File: config.mk
export PLATFORM = asap7
export DESIGN_NAME = gpio_regbank_v2
export DESIGN_NICKNAME = d
export VERILOG_FILES = /design/src/rtl/gpio_regbank_v2.sv
export SDC_FILE = /design/constraint.sdc
export NUM_CORES = 1
export LEC_CHECK = 0
export ABC_AREA = 1
export BUFFER_PORTS_ARGS = -buffer_cell BUFx2_ASAP7_75t_R
export CORE_AREA = 1 1 53.9 33
export CORNER = BC
export CTS_CLUSTER_DIAMETER = 10
export DETAILED_ROUTE_END_ITERATION = 10
export DIE_AREA = 0 0 54.9 34
export PLACE_DENSITY_LB_ADDON = 0.1
export SLEW_MARGIN = 10
export SYNTH_ARGS = -nofsm -noshare
export SYNTH_HDL_FRONTEND = slang
export SYNTH_SLANG_ARGS = --single-unit
File: constraint.sdc
# times in ps, capacitances in fF
create_clock -name sysclk -period 2070 [get_ports sysclk]
set_clock_uncertainty 10 [all_clocks]
set_input_delay 0 -clock sysclk [delete_from_list [all_inputs] [get_ports sysclk]]
set_output_delay 0 -clock sysclk [all_outputs]
set_load 2 [all_outputs]
File: src/rtl/gpio_regbank_v2.sv
// GPIO register bank with synchronised and debounced inputs, per-pin edge interrupts,
// write-1-to-clear status, atomic OUT set/clear/toggle aliases and AUX output muxing.
module gpio_regbank_v2 #(
  parameter int GPIO_W      = 32,
  parameter int ADDR_W      = 8,
  parameter int SYNC_STAGES = 2,
  parameter int DEB_W       = 8
) (
  input  logic              sysclk,
  input  logic              sysrst,
  input  logic              gpio_we,
  input  logic [ADDR_W-1:0] gpio_addr,
  input  logic [31:0]       gpio_dat_i,
  output logic [31:0]       gpio_dat_o,
  output logic              gpio_inta_o,
  input  logic [GPIO_W-1:0] aux_i,
  input  logic [GPIO_W-1:0] in_pad_i,
  output logic [GPIO_W-1:0] out_pad_o,
  output logic [GPIO_W-1:0] oen_padoen_o
);

  localparam logic [ADDR_W-1:0] A_IN     = ADDR_W'(6'h00);
  localparam logic [ADDR_W-1:0] A_OUT    = ADDR_W'(6'h04);
  localparam logic [ADDR_W-1:0] A_OE     = ADDR_W'(6'h08);
  localparam logic [ADDR_W-1:0] A_INTE   = ADDR_W'(6'h0C);
  localparam logic [ADDR_W-1:0] A_PTRIG  = ADDR_W'(6'h10);
  localparam logic [ADDR_W-1:0] A_BOTH   = ADDR_W'(6'h14);
  localparam logic [ADDR_W-1:0] A_AUX    = ADDR_W'(6'h18);
  localparam logic [ADDR_W-1:0] A_CTRL   = ADDR_W'(6'h1C);
  localparam logic [ADDR_W-1:0] A_INTS   = ADDR_W'(6'h20);
  localparam logic [ADDR_W-1:0] A_SET    = ADDR_W'(6'h24);
  localparam logic [ADDR_W-1:0] A_CLR    = ADDR_W'(6'h28);
  localparam logic [ADDR_W-1:0] A_TGL    = ADDR_W'(6'h2C);
  localparam logic [ADDR_W-1:0] A_DEBEN  = ADDR_W'(6'h30);
  localparam logic [ADDR_W-1:0] A_DEBDIV = ADDR_W'(6'h34);

  localparam logic [GPIO_W-1:0] PINS_ZERO = {GPIO_W{1'b0}};
  localparam logic [DEB_W-1:0]  CNT_ZERO  = {DEB_W{1'b0}};
  localparam logic [DEB_W-1:0]  CNT_ONE   = DEB_W'(1'b1);

  logic [GPIO_W-1:0] sync_q [SYNC_STAGES];
  logic [GPIO_W-1:0] in_q;
  logic [GPIO_W-1:0] out_q, out_d;
  logic [GPIO_W-1:0] oe_q, oe_d;
  logic [GPIO_W-1:0] inte_q, inte_d;
  logic [GPIO_W-1:0] ptrig_q, ptrig_d;
  logic [GPIO_W-1:0] both_q, both_d;
  logic [GPIO_W-1:0] aux_q, aux_d;
  logic [GPIO_W-1:0] ints_q, ints_d;
  logic [GPIO_W-1:0] deben_q, deben_d;
  logic [GPIO_W-1:0] hist0_q, hist0_d;
  logic [GPIO_W-1:0] hist1_q, hist1_d;
  logic [GPIO_W-1:0] deb_q, deb_d;
  logic              ctrl_inte_q, ctrl_inte_d;
  logic              ctrl_ints_q, ctrl_ints_d;
  logic [DEB_W-1:0]  debdiv_q, debdiv_d;
  logic [DEB_W-1:0]  tick_cnt_q, tick_cnt_d;
  logic [31:0]       rdata_q, rdata_d;

  logic [GPIO_W-1:0] pad_sync, filt, wdat, w1c, evt, stable;
  logic              tick, debdiv_wr, ctrl_wr;

  // Filtered input selection and per-pin edge events (f vs. last sampled IN)
  always_comb begin
    pad_sync = sync_q[SYNC_STAGES-1];
    filt     = (deben_q & deb_q) | (~deben_q & pad_sync);
    evt      = (filt ^ in_q) & inte_q & (both_q | ~(ptrig_q ^ filt));
    wdat     = gpio_dat_i[GPIO_W-1:0];
  end

  // Shared debounce prescaler and 3-sample agreement filter
  always_comb begin
    tick   = (tick_cnt_q == debdiv_q);
    stable = ~(pad_sync ^ hist0_q) & ~(pad_sync ^ hist1_q);
    if (debdiv_wr) begin
      tick_cnt_d = CNT_ZERO;
    end else if (tick) begin
      tick_cnt_d = CNT_ZERO;
    end else begin
      tick_cnt_d = tick_cnt_q + CNT_ONE;
    end
    if (tick) begin
      hist0_d = pad_sync;
      hist1_d = hist0_q;
      deb_d   = (stable & pad_sync) | (~stable & deb_q);
    end else begin
      hist0_d = hist0_q;
      hist1_d = hist1_q;
      deb_d   = deb_q;
    end
  end

  // Register write decode, including the atomic OUT aliases
  always_comb begin
    out_d       = out_q;
    oe_d        = oe_q;
    inte_d      = inte_q;
    ptrig_d     = ptrig_q;
    both_d      = both_q;
    aux_d       = aux_q;
    deben_d     = deben_q;
    debdiv_d    = debdiv_q;
    ctrl_inte_d = ctrl_inte_q;
    w1c         = PINS_ZERO;
    debdiv_wr   = 1'b0;
    ctrl_wr     = 1'b0;
    if (gpio_we) begin
      case (gpio_addr)
        A_OUT:    out_d   = wdat;
        A_OE:     oe_d    = wdat;
        A_INTE:   inte_d  = wdat;
        A_PTRIG:  ptrig_d = wdat;
        A_BOTH:   both_d  = wdat;
        A_AUX:    aux_d   = wdat;
        A_CTRL: begin
          ctrl_inte_d = gpio_dat_i[0];
          ctrl_wr     = 1'b1;
        end
        A_INTS:   w1c     = wdat;
        A_SET:    out_d   = out_q | wdat;
        A_CLR:    out_d   = out_q & ~wdat;
        A_TGL:    out_d   = out_q ^ wdat;
        A_DEBEN:  deben_d = wdat;
        A_DEBDIV: begin
          debdiv_d  = gpio_dat_i[DEB_W-1:0];
          debdiv_wr = 1'b1;
        end
        default:  w1c     = PINS_ZERO;
      endcase
    end else begin
      w1c = PINS_ZERO;
    end
  end

  // Status update: a same-cycle event beats its W1C; the sticky flag follows the request
  always_comb begin
    if (ctrl_inte_q) begin
      ints_d = (ints_q & ~w1c) | evt;
    end else begin
      ints_d = ints_q & ~w1c;
    end
    if (gpio_inta_o) begin
      ctrl_ints_d = 1'b1;
    end else if (ctrl_wr) begin
      ctrl_ints_d = gpio_dat_i[1];
    end else begin
      ctrl_ints_d = ctrl_ints_q;
    end
  end

  // Read mux, sampled into gpio_dat_o on every edge
  always_comb begin
    case (gpio_addr)
      A_IN:     rdata_d = 32'(in_q);
      A_OUT:    rdata_d = 32'(out_q);
      A_OE:     rdata_d = 32'(oe_q);
      A_INTE:   rdata_d = 32'(inte_q);
      A_PTRIG:  rdata_d = 32'(ptrig_q);
      A_BOTH:   rdata_d = 32'(both_q);
      A_AUX:    rdata_d = 32'(aux_q);
      A_CTRL:   rdata_d = {30'd0, ctrl_ints_q, ctrl_inte_q};
      A_INTS:   rdata_d = 32'(ints_q);
      A_DEBEN:  rdata_d = 32'(deben_q);
      A_DEBDIV: rdata_d = 32'(debdiv_q);
      default:  rdata_d = 32'd0;
    endcase
  end

  // Input synchroniser chain
  always_ff @(posedge sysclk or posedge sysrst) begin
    if (sysrst) begin
      for (int i = 0; i < SYNC_STAGES; i++) begin
        sync_q[i] <= PINS_ZERO;
      end
    end else begin
      sync_q[0] <= in_pad_i;
      for (int i = 1; i < SYNC_STAGES; i++) begin
        sync_q[i] <= sync_q[i-1];
      end
    end
  end

  // Software-visible configuration registers
  always_ff @(posedge sysclk or posedge sysrst) begin
    if (sysrst) begin
      out_q       <= PINS_ZERO;
      oe_q        <= PINS_ZERO;
      inte_q      <= PINS_ZERO;
      ptrig_q     <= PINS_ZERO;
      both_q      <= PINS_ZERO;
      aux_q       <= PINS_ZERO;
      deben_q     <= PINS_ZERO;
      debdiv_q    <= CNT_ZERO;
      ctrl_inte_q <= 1'b0;
      ctrl_ints_q <= 1'b0;
    end else begin
      out_q       <= out_d;
      oe_q        <= oe_d;
      inte_q      <= inte_d;
      ptrig_q     <= ptrig_d;
      both_q      <= both_d;
      aux_q       <= aux_d;
      deben_q     <= deben_d;
      debdiv_q    <= debdiv_d;
      ctrl_inte_q <= ctrl_inte_d;
      ctrl_ints_q <= ctrl_ints_d;
    end
  end

  // Input sample, interrupt status and debounce state
  always_ff @(posedge sysclk or posedge sysrst) begin
    if (sysrst) begin
      in_q       <= PINS_ZERO;
      ints_q     <= PINS_ZERO;
      hist0_q    <= PINS_ZERO;
      hist1_q    <= PINS_ZERO;
      deb_q      <= PINS_ZERO;
      tick_cnt_q <= CNT_ZERO;
    end else begin
      in_q       <= filt;
      ints_q     <= ints_d;
      hist0_q    <= hist0_d;
      hist1_q    <= hist1_d;
      deb_q      <= deb_d;
      tick_cnt_q <= tick_cnt_d;
    end
  end

  // Registered read data
  always_ff @(posedge sysclk or posedge sysrst) begin
    if (sysrst) begin
      rdata_q <= 32'd0;
    end else begin
      rdata_q <= rdata_d;
    end
  end

  assign gpio_dat_o   = rdata_q;
  assign gpio_inta_o  = ctrl_inte_q & (|ints_q);
  assign out_pad_o    = (out_q & ~aux_q) | (aux_q & aux_i);
  assign oen_padoen_o = oe_q;

endmodule

==> results.json, run 1 <==
{
  "grt_util_m4_pct": 1.74,
  "viasPerCell": 6.84,
  "fmax_mhz": 2400,
  "slew_violations": 0,
  "synth-seq-cells": 498,
  "core_um2": 1680,
  "drt-total-wl_um": 12800,
  "clk_pin_slew_worst_paths_ps": 14,
  "cts_made_buffers": 34,
  "r2r-start": "debdiv_q[7]$_DFFE_PP0P_",
  "num_rows": 118,
  "leakage_uw": 0.252,
  "insertedDiodeCount": 0,
  "area_growth_pct": 23.5,
  "dp_hpwl_um": 8500,
  "synth_area_leaders": "DFFASRHQNx1 45%, NOR3x1 11%, NAND2x1 7.6%",
  "power_density_nw_per_um2": 1690,
  "synth-seq-area-share_pct": 45.2,
  "ff2ff_setup_slack_ps": 1694,
  "drtIter0Drc": 588,
  "fin_crit_sh_pct": 20.1,
  "root_buffer": "BUFx16f",
  "critPathCaptureType": "register",
  "postRouteAntennaNets": 0,
  "final_area_um2": 516,
  "cp_slowest_cell": "BUFx3",
  "critPathMaxStageDelay_ps": 60,
  "path_delay_family": "buffers and inverters",
  "crit_buf_inv": 6,
  "syn_inst": 2850,
  "crit_fanout": 46,
  "layout_commonest_cell": "BUFx2",
  "setup_violations": 0,
  "ir_drop_mv": 0.846,
  "postCtsResizedCells": 0,
  "tightest_slew_ps": 256,
  "layout-drive-gt1-share_pct": 28.9,
  "grt_pass1_wl_um": 17900,
  "final_cell_mix": "745 x BUFx2, 498 x DFFASRHQNx1, 498 x TIEHIx1, 356 x NAND2x1, 343 x INVx1",
  "reg2reg_depth": 8,
  "grt_usage_pct": 8.04,
  "r2r_end": "deb_q[19]$_DFFE_PP0P_",
  "ys_async_sr_fraction_pct": 100,
  "grt_max_degree": 105,
  "clk_path_buf_depth": 3,
  "port-buffer-count": 203,
  "use_m3_pct": 14.0,
  "layout_min_cycle_time_ps": 417,
  "setup_tns_ps": 0,
  "path_cells": "BUFx2 -> BUFx2 -> BUFx3 -> NOR2x1 -> NAND2x2 -> BUFx3 -> NOR2x2 -> NAND2x2 -> BUFx3 -> OA21x2 -> BUFx2",
  "num_io_pins": 204,
  "synth_top_cell_by_area": "DFFASRHQNx1",
  "nNetsFinal": 4110,
  "rsz0062_at_grt": "false",
  "clock_sinks": 498,
  "grt_pass1_vias": 25900,
  "relSlewSlack_pct": 20.1,
  "drc": 0,
  "holdCritPathClass": "in2async",
  "finalWorstSetupSlack_ps": 1653,
  "synth_area_um2": 417,
  "postCtsSetupBuffers": 0,
  "postPlaceCellArea_um2": 455,
  "die_x_um": 54.9,
  "dieArea_um2": 1870,
  "crit_required_ps": 2112,
  "use_m2_pct": 22.8,
  "arrival_ps": 459,
  "htreeDepth": 2,
  "start_util_pct": 24.8,
  "ys_types": 29,
  "cts_tree": "built",
  "place_ws_ps": 1603,
  "cp-start-kind": "primary input",
  "fp.dieH_um": 34,
  "synth_warnings": 1,
  "vias": 30000,
  "wl_per_cell_um": 2.92,
  "grt-ovfl-total": 0,
  "ys.flop_type": "DFFASRHQNx1",
  "power.total_uw": 872,
  "postSynthAreaPerCell_um2": 0.146,
  "grt_busiest_layer": "M2",
  "cap_violations": 0,
  "first_pass_iters": 4,
  "synth_top_area_share_pct": 45.2,
  "status": "completed",
  "worstSetupPathType": "in2reg",
  "routabilityCongestion": 0.548,
  "final_core_utilization_pct": 30.6,
  "hold_viol": 0,
  "clock_latency_ps": 73
}
-- worst max path at each step --
stage | from | endpoint | cells past startpoint
2_1_floorplan | sysrst | aux_q[0]$_DFFE_PP0P_ | 1
3_3_place_gp | gpio_addr[2] | aux_q[10]$_DFFE_PP0P_ | 9
3_5_place_dp | gpio_addr[2] | aux_q[11]$_DFFE_PP0P_ | 9
4_1_cts | gpio_addr[2] | aux_q[25]$_DFFE_PP0P_ | 11
5_1_grt | gpio_addr[2] | aux_q[8]$_DFFE_PP0P_ | 11
6_report | gpio_addr[2] | aux_q[25]$_DFFE_PP0P_ | 11
-- cells in the mapped netlist (2+ instances only) --
library cell / number
XOR2x2: 9
NOR2x2: 8
BUFx2: 110
AOI211x1: 45
NAND3x1: 35
BUFx3: 28
NOR2x1: 315
BUFx6f: 7
OAI21x1: 66
OA21x2: 179
NAND2x2: 9
AND4x1: 12
BUFx4f: 11
AO21x1: 318
INVx2: 2
XNOR2x2: 40
NAND2x1: 362
AOI21x1: 42
DFFASRHQNx1: 498
NOR3x1: 299
AND2x2: 68
BUFx5: 2
INVx1: 344
AND3x1: 36
-- cell type report --
type / count / area [µm²]
tie cells: 498 / 21.8
clock inverters: 15 / 3.48
clock buffers: 46 / 17.1
multi-input cells: 1845 / 201
flip-flops and latches: 498 / 189
well taps: 356 / 10.4
repair buffers: 779 / 58.1
inverters: 347 / 15.3
fillers: 8074 / 1170
-- registers in the layout, indices dropped and copies added, names as in the netlist, 32 cells and up --
signal and flops:
sync_q 32, deb_q 32, ints_q 32, gpio_dat_o 32
aux_q 32, inte_q 32, ptrig_q 32, out_q 32
hist0_q 32, in_q 32, oen_padoen_o 32, pad_sync 32
both_q 32, deben_q 32, hist1_q 32
-- worst min-delay path: stages --
cell and delay, ps:
BUFx2 10, BUFx2 12, BUFx2 12, BUFx2 12, BUFx2 13, INVx3 9
BUFx3 48
-- power breakdown --
part / internal [µW] / switching [µW]
Sequential: 279 / 30.3
Combinational: 72.2 / 76.8
Clock: 254 / 160
-- logic make-up (layout without fill, tap and decap cells) --
family	Yosys count	in the layout	synth area share, %
AOI/OAI and AO/OA	650	650	15.9
xor gates and xnor gates	49	49	1.88
buffers and inverters	506	1187	6.79
DFF	498	498	45.2
other	1	498	0.0105
and+or+nand+nor	1146	1146	30.1
-- through the flow --
stage                     hold WS, ps  instances
after floorplan                 -20.0       3347
after global placement          -8.87       3782
after detailed placement        -8.85       3782
after CTS                       0.127       4382
after global routing             7.70       4384
final                            10.3       4384
-- timing repair --
| action | 4_1_cts | 5_1_grt |
|---|---|---|
| endpoints found under the hold margin | 373 | 0 |
| hold buffers | 539 | 0 |
| setup endpoints to repair | 0 | 0 |
-- metal layers --
layer	routed length [µm]	up-vias
M1	-	11000
M2	6510	17800
M3	5370	1021
M4	692	207
M5	215	0
M6	0	0
M7	0	-
(Power assumes the default switching activity.)
==> run 2, diff against run 1 <==
==> constraint.sdc (replaced) <==
# times in ps, capacitances in fF
create_clock -name sysclk -period 390 [get_ports sysclk]
set_clock_uncertainty 10 [all_clocks]
set_input_delay 0 -clock sysclk [delete_from_list [all_inputs] [get_ports sysclk]]
set_output_delay 0 -clock sysclk [all_outputs]
set_load 2 [all_outputs]
==> run 2 against run 1 <==
Core utilization is 0.20 points higher. Critical path depth is 3 higher. Clock power grew to 4.8 times the previous value. Critical path type unchanged. Critical endpoint is now both_q[13]$_DFFE_PP0P_. Largest cell class unchanged.
==> results.json, run 2 (same netlist as run 1, synthesis figures left out) <==
{
  "fin_crit_sh_pct": 75.4,
  "nFillCells": 8142,
  "grt_pass1_wl_um": 18300,
  "insertedDiodeCount": 0,
  "worstSetupPathType": "in2reg",
  "tightest_slew_ps": 226,
  "routabilityCongestion": 0.551,
  "layout-drive-gt1-share_pct": 30.1,
  "fp.dieH_um": 34,
  "swShare_pct": 31.2,
  "cts_made_buffers": 31,
  "htreeDepth": 1,
  "multi_input_area_um2": 201,
  "dp_hpwl_um": 9120,
  "slew_violations": 0,
  "hold_viol": 0,
  "power_switching_uw": 1380,
  "start_util_pct": 24.8,
  "cap_violations": 0,
  "drt-total-wl_um": 13200,
  "viasPerCell": 6.82,
  "dieArea_um2": 1870,
  "p_int_uw": 3040,
  "setup_tns_ps": 0,
  "final_area_um2": 519,
  "root_buffer": "BUFx16f",
  "grt_usage_pct": 8.27,
  "cts_tree": "built",
  "nNetsFinal": 4180,
  "status": "completed",
  "clock_sinks": 498,
  "postPlaceCellArea_um2": 459,
  "port-buffer-count": 203,
  "clock_latency_ps": 80,
  "setup_violations": 0,
  "arrival_ps": 347,
  "grt_pass1_vias": 25800,
  "cp-start-kind": "primary input",
  "grt_max_degree": 83,
  "regArea_um2": 189,
  "crit_fanout": 35,
  "clkPwrFrac_pct": 44.7,
  "clk_pin_slew_worst_paths_ps": 13,
  "num_rows": 118,
  "relSlewSlack_pct": 29.4,
  "drc": 0,
  "num_io_pins": 204,
  "fmax_mhz": 3400,
  "finalWorstSetupSlack_ps": 96.0,
  "final_cell_mix": "786 x BUFx2, 498 x DFFASRHQNx1, 498 x TIEHIx1, 356 x NAND2x1, 343 x INVx1",
  "vias": 30400,
  "first_pass_iters": 4,
  "place_ws_ps": 72.3,
  "leakage_uw": 0.257,
  "clk_path_buf_depth": 3,
  "rsz0062_at_grt": "false",
  "power_frac_seq_pct": 37.1,
  "critPathCaptureType": "register",
  "postRouteAntennaNets": 0,
  "drtIter0Drc": 522,
  "holdCritPathClass": "in2async",
  "ir_drop_mv": 5.06,
  "crit_required_ps": 443,
  "area_growth_pct": 24.3,
  "power_density_nw_per_um2": 8510,
  "layout_commonest_cell": "BUFx2",
  "ff2ff_setup_slack_ps": 108,
  "wl_per_cell_um": 2.96,
  "core_um2": 1680,
  "grt-ovfl-total": 0,
  "pwr-share-comb_pct": 18.2,
  "die_x_um": 54.9,
  "layout_min_cycle_time_ps": 294
}
run 2: cell count changes in the layout (fill, tap and decap cells not counted), sizes merged:
cell	previous run	this run
BUF	825	893
INV	354	358
CKINVDC	8	5
run 2: timing repair:
item                                    in CTS  in global routing
endpoints found under the hold margin      765                  0
hold buffers                               582                  0
endpoints found under the setup margin       0                  0
setup buffers                                0                  0
run 2: metal layers:
layer / part of all wire, % / routed length [µm] / GRT usage [%] / up-vias
M7: 0 / 0 / 0 / -
M6: 0 / 0 / 0 / 0
M5: 1.6 / 215 / 0.860 / 2
M4: 5.8 / 764 / 1.63 / 181
M3: 41 / 5380 / 14.0 / 1143
M2: 52 / 6820 / 24.3 / 18000
M1: - / - / - / 11100
run 2: area by class of cell:
type / instances / area share (%)
multi-input cells: 1845 / 38.7
flip-flops and latches: 498 / 36.4
repair buffers: 852 / 12.4
tie cells: 498 / 4.20
inverters: 347 / 2.96
clock buffers: 41 / 2.85
well taps: 356 / 2.00
clock inverters: 16 / 0.523
run 2: final timing paths:
kind / from / endpoint / cells past startpoint
hold / removal: sysrst / both_q[20]$_DFFE_PP0P_ / 8
setup / recovery: gpio_addr[2] / both_q[13]$_DFFE_PP0P_ / 14
hold reg to reg: sync_q[35]$_DFF_PP0_ / pad_sync[3]$_DFF_PP0_ / 1
min in group sysclk: gpio_we / ints_q[2]$_DFF_PP0_ / 5
setup reg to reg: debdiv_q[6]$_DFFE_PP0P_ / deb_q[30]$_DFFE_PP0P_ / 7
max in group asynchronous: sysrst / pad_sync[12]$_DFF_PP0_ / 9
run 2: power by group through the flow:
stage | logic, µW | registers, µW | clock network [µW]
after global routing | 848 | 1650 | 2070
after CTS | 807 | 1640 | 2020
after detailed placement | 678 | 1670 | 0
final | 803 | 1640 | 1970
after floorplan | 551 | 1650 | 0
after global placement | 678 | 1680 | 0
run 2: per-stage QoR:
step | power, µW | utilization (%) | hold WS (ps) | std cells
finish | 4410 | 30.8 | 5.23 | 4453
global placement | 2350 | 27.2 | -8.85 | 3814
detailed placement | 2350 | 27.2 | -8.87 | 3814
CTS | 4470 | 30.8 | 0.197 | 4453
floorplan | 2200 | - | -20.0 | 3347
global route | 4570 | 30.8 | 2.97 | 4453
run 2: worst max-delay path, stage by stage:
cell and delay (ps):
BUFx2 11, BUFx2 12, BUFx2 12, BUFx2 20, BUFx2 35, INVx3 15, NOR2x1 13, NAND2x2 40
NOR2x1 22, BUFx2 21, NAND2x2 18, BUFx3 40, NOR2x1 18, AO21x1 19
==> run 3, diff against run 2 <==
--- a/config.mk
+++ b/config.mk
@@ -5,13 +5,13 @@
 export SDC_FILE = /design/constraint.sdc
 export NUM_CORES = 1
 export LEC_CHECK = 0
-export ABC_AREA = 1
+export ABC_AREA = 0
 export BUFFER_PORTS_ARGS = -buffer_cell BUFx2_ASAP7_75t_R
-export CORE_AREA = 1 1 53.9 33
+export CORE_AREA = 1 1 50.1 30.7
 export CORNER = BC
 export CTS_CLUSTER_DIAMETER = 10
 export DETAILED_ROUTE_END_ITERATION = 10
-export DIE_AREA = 0 0 54.9 34
+export DIE_AREA = 0 0 51.1 31.7
 export PLACE_DENSITY_LB_ADDON = 0.1
 export SLEW_MARGIN = 10
 export SYNTH_ARGS = -nofsm -noshare
==> constraint.sdc (replaced) <==
# times in ps, capacitances in fF
create_clock -name sysclk -period 290 [get_ports sysclk]
set_clock_uncertainty 10 [all_clocks]
set_input_delay 0 -clock sysclk [delete_from_list [all_inputs] [get_ports sysclk]]
set_output_delay 0 -clock sysclk [all_outputs]
set_load 2 [all_outputs]
==> run 3 against run 2 <==
Synthesized cell count shrank 20%. Global-route usage about the same. Power rose by 32%. Critical endpoint is now gpio_inta_o. Sequential power rose by 46%. Via count shrank 8.1%. Register-to-register slack got worse by 75 ps. Non-clock buffer count is 10 higher. Core utilization is 0.90 points higher. Cell count down 14%. Die area shrank 13%. Clock-buffer cell count is 6 lower. Clock power up 29%. Critical path type is now reg2out.
==> results.json, run 3 <==
{
  "synth-seq-area-share_pct": 52.6,
  "cp-start-kind": "register",
  "port-buffer-count": 203,
  "regArea_um2": 189,
  "routabilityCongestion": 0.549,
  "fmax_mhz": 3740,
  "relSlewSlack_pct": 19.9,
  "ff2ff_setup_slack_ps": 33,
  "grt-ovfl-total": 0,
  "arrival_ps": 257,
  "min_path_cells": 8,
  "finalWorstSetupSlack_ps": 23.0,
  "setup_tns_ps": 0,
  "holdCritPathClass": "in2reg",
  "crit_fanout": 3,
  "fp.dieH_um": 31.7,
  "wl_per_cell_um": 2.98,
  "final_core_utilization_pct": 31.7,
  "vias": 27900,
  "start_util_pct": 24.9,
  "fin_crit_sh_pct": 92.1,
  "synth.most_common_cell": "DFFASRHQNx1",
  "layout_commonest_cell": "BUFx2",
  "area_growth_pct": 27.5,
  "first_pass_iters": 4,
  "hold_viol": 0,
  "r2r-start": "tick_cnt_q[0]$_DFF_PP0_",
  "syn_inst": 2294,
  "postCtsResizedCells": 0,
  "critPathCaptureType": "primary output",
  "nNetsFinal": 3631,
  "synth-seq-cells": 498,
  "cts_tree": "built",
  "viasPerCell": 7.31,
  "num_rows": 109,
  "nFillCells": 6713,
  "root_buffer": "BUFx16f",
  "leakage_uw": 0.259,
  "slew_violations": 0,
  "ys_async_sr_fraction_pct": 100,
  "synth_area_um2": 359,
  "ys.flop_type": "DFFASRHQNx1",
  "tightest_slew_ps": 256,
  "reg2reg_depth": 6,
  "setup_violations": 0,
  "dieArea_um2": 1620,
  "ir_drop_mv": 8.62,
  "synth_warnings": 1,
  "yosys-top-cells-count": "498 x DFFASRHQNx1, 265 x OA21x2, 263 x INVx1",
  "clock_sinks": 498,
  "place_ws_ps": 45.8,
  "dp_hpwl_um": 7420,
  "die_x_um": 51.1,
  "final_cell_mix": "787 x BUFx2, 498 x DFFASRHQNx1, 498 x TIEHIx1, 265 x OA21x2, 262 x INVx1",
  "yosys.area_share.xor_xnor_pct": 0.447,
  "grt_pass1_vias": 25100,
  "grt_max_degree": 69,
  "synth-simple-area-share_pct": 14.0,
  "synth_compound_area_share_pct": 26.0,
  "postRouteAntennaNets": 0,
  "postSynthAreaPerCell_um2": 0.156,
  "layout-drive-gt1-share_pct": 41.4,
  "crit_required_ps": 280,
  "postCtsSetupBuffers": 0,
  "r2r_end": "hist0_q[13]$_DFFE_PP0P_",
  "drtIter0Drc": 564,
  "synth_area_leaders": "DFFASRHQNx1 53%, OA21x2 7.5%, NAND2x1 6.0%",
  "status": "completed",
  "multi_input_area_um2": 145,
  "drt-total-wl_um": 11400,
  "min_to": "out_q[5]$_DFFE_PP0P_",
  "synth_comb_area_leader": "compound AO/OA/AOI/OAI gates",
  "grt_pass1_wl_um": 16200,
  "synth_top_cell_by_area": "DFFASRHQNx1",
  "insertedDiodeCount": 0,
  "power_density_nw_per_um2": 12700,
  "cts_made_buffers": 30,
  "grt_usage_pct": 8.24,
  "clk_pin_slew_worst_paths_ps": 17,
  "min_from": "gpio_dat_i[5]",
  "clk_path_buf_depth": 3,
  "synth_top_area_share_pct": 52.6,
  "drc": 0,
  "cap_violations": 0,
  "layout_min_cycle_time_ps": 267,
  "num_io_pins": 204,
  "rsz0062_at_grt": "false",
  "htreeDepth": 1,
  "ys_types": 32,
  "worstSetupPathType": "reg2out",
  "core_um2": 1440,
  "clock_latency_ps": 74,
  "synth_fa_ha_area_share_pct": 0
}
run 3: changes by cell type in the layout (fill, tap and decap cells not counted), sizes merged, moves of 40 or more:
cell / before / now
OAI22: 0 / 55
NOR3: 299 / 1
AOI211: 45 / 0
XNOR2: 40 / 0
AOI21: 42 / 161
OA22: 0 / 55
NOR2: 323 / 43
OR2: 1 / 56
INV: 358 / 276
OA21: 179 / 265
NAND2: 371 / 247
AO21: 318 / 105
run 3: critical path: stages, from the launching register on:
cell and delay (ps):
DFFASRHQNx1 56, AND4x1 30, AND5x1 36, AND4x1 25, NOR2x1 14, BUFx2 20
run 3: kinds of logic after synthesis:
logic type / after synthesis
xor gates and xnor gates: 10
buffers and inverters: 424
and+or+nand+nor: 554
DFF: 498
AOI/OAI and AO/OA: 807
other: 1
run 3: timing repair:
item | CTS | global route
endpoints found under the hold margin | 825 | 0
hold buffers | 582 | 0
setup endpoints to repair | 0 | 0
run 3: area by class of cell:
type / instances / share of cell area (%)
flip-flops and latches: 498 / 41.3
multi-input cells: 1371 / 31.7
repair buffers: 862 / 14.3
tie cells: 498 / 4.76
clock buffers: 35 / 3.01
inverters: 263 / 2.55
well taps: 273 / 1.74
clock inverters: 18 / 0.628
run 3: through the flow:
stage               power (µW)  area (µm²)  cells  hold slack (ps)
floorplan                 3020         381   2791            -20.0
global placement          3160         399   3183            -8.86
detailed placement        3170         399   3183            -8.89
CTS                       5880         458   3818            0.344
global route              6020         458   3818             3.78
finish                    5830         458   3818             6.50
run 3: how the worst max path moves through the flow:
stage,start,end,slack [ps],cells past startpoint
final,ints_q[6]$_DFF_PP0_,gpio_inta_o,23,5
after global routing,ints_q[6]$_DFF_PP0_,gpio_inta_o,8,5
after CTS,ints_q[6]$_DFF_PP0_,gpio_inta_o,5,5
after detailed placement,tick_cnt_q[0]$_DFF_PP0_,hist0_q[11]$_DFFE_PP0P_,46,6
after global placement,tick_cnt_q[0]$_DFF_PP0_,hist0_q[11]$_DFFE_PP0P_,46,6
after floorplan,sysrst,aux_q[0]$_DFFE_PP0P_,45,1
run 3: metal layers:
layer	routed length [µm]	track usage, %
M2	4990	20.7
M4	581	1.23
M3	5520	16.9
M6	0	0
M7	0	0
M5	303	1.25
run 3: where the power goes:
part / leakage, µW / switching [µW] / internal [µW] / total (µW)
clock network: 0.0157 / 1060 / 1480 / 2540
logic: 0.185 / 429 / 457 / 885
registers: 0.0584 / 205 / 2200 / 2400
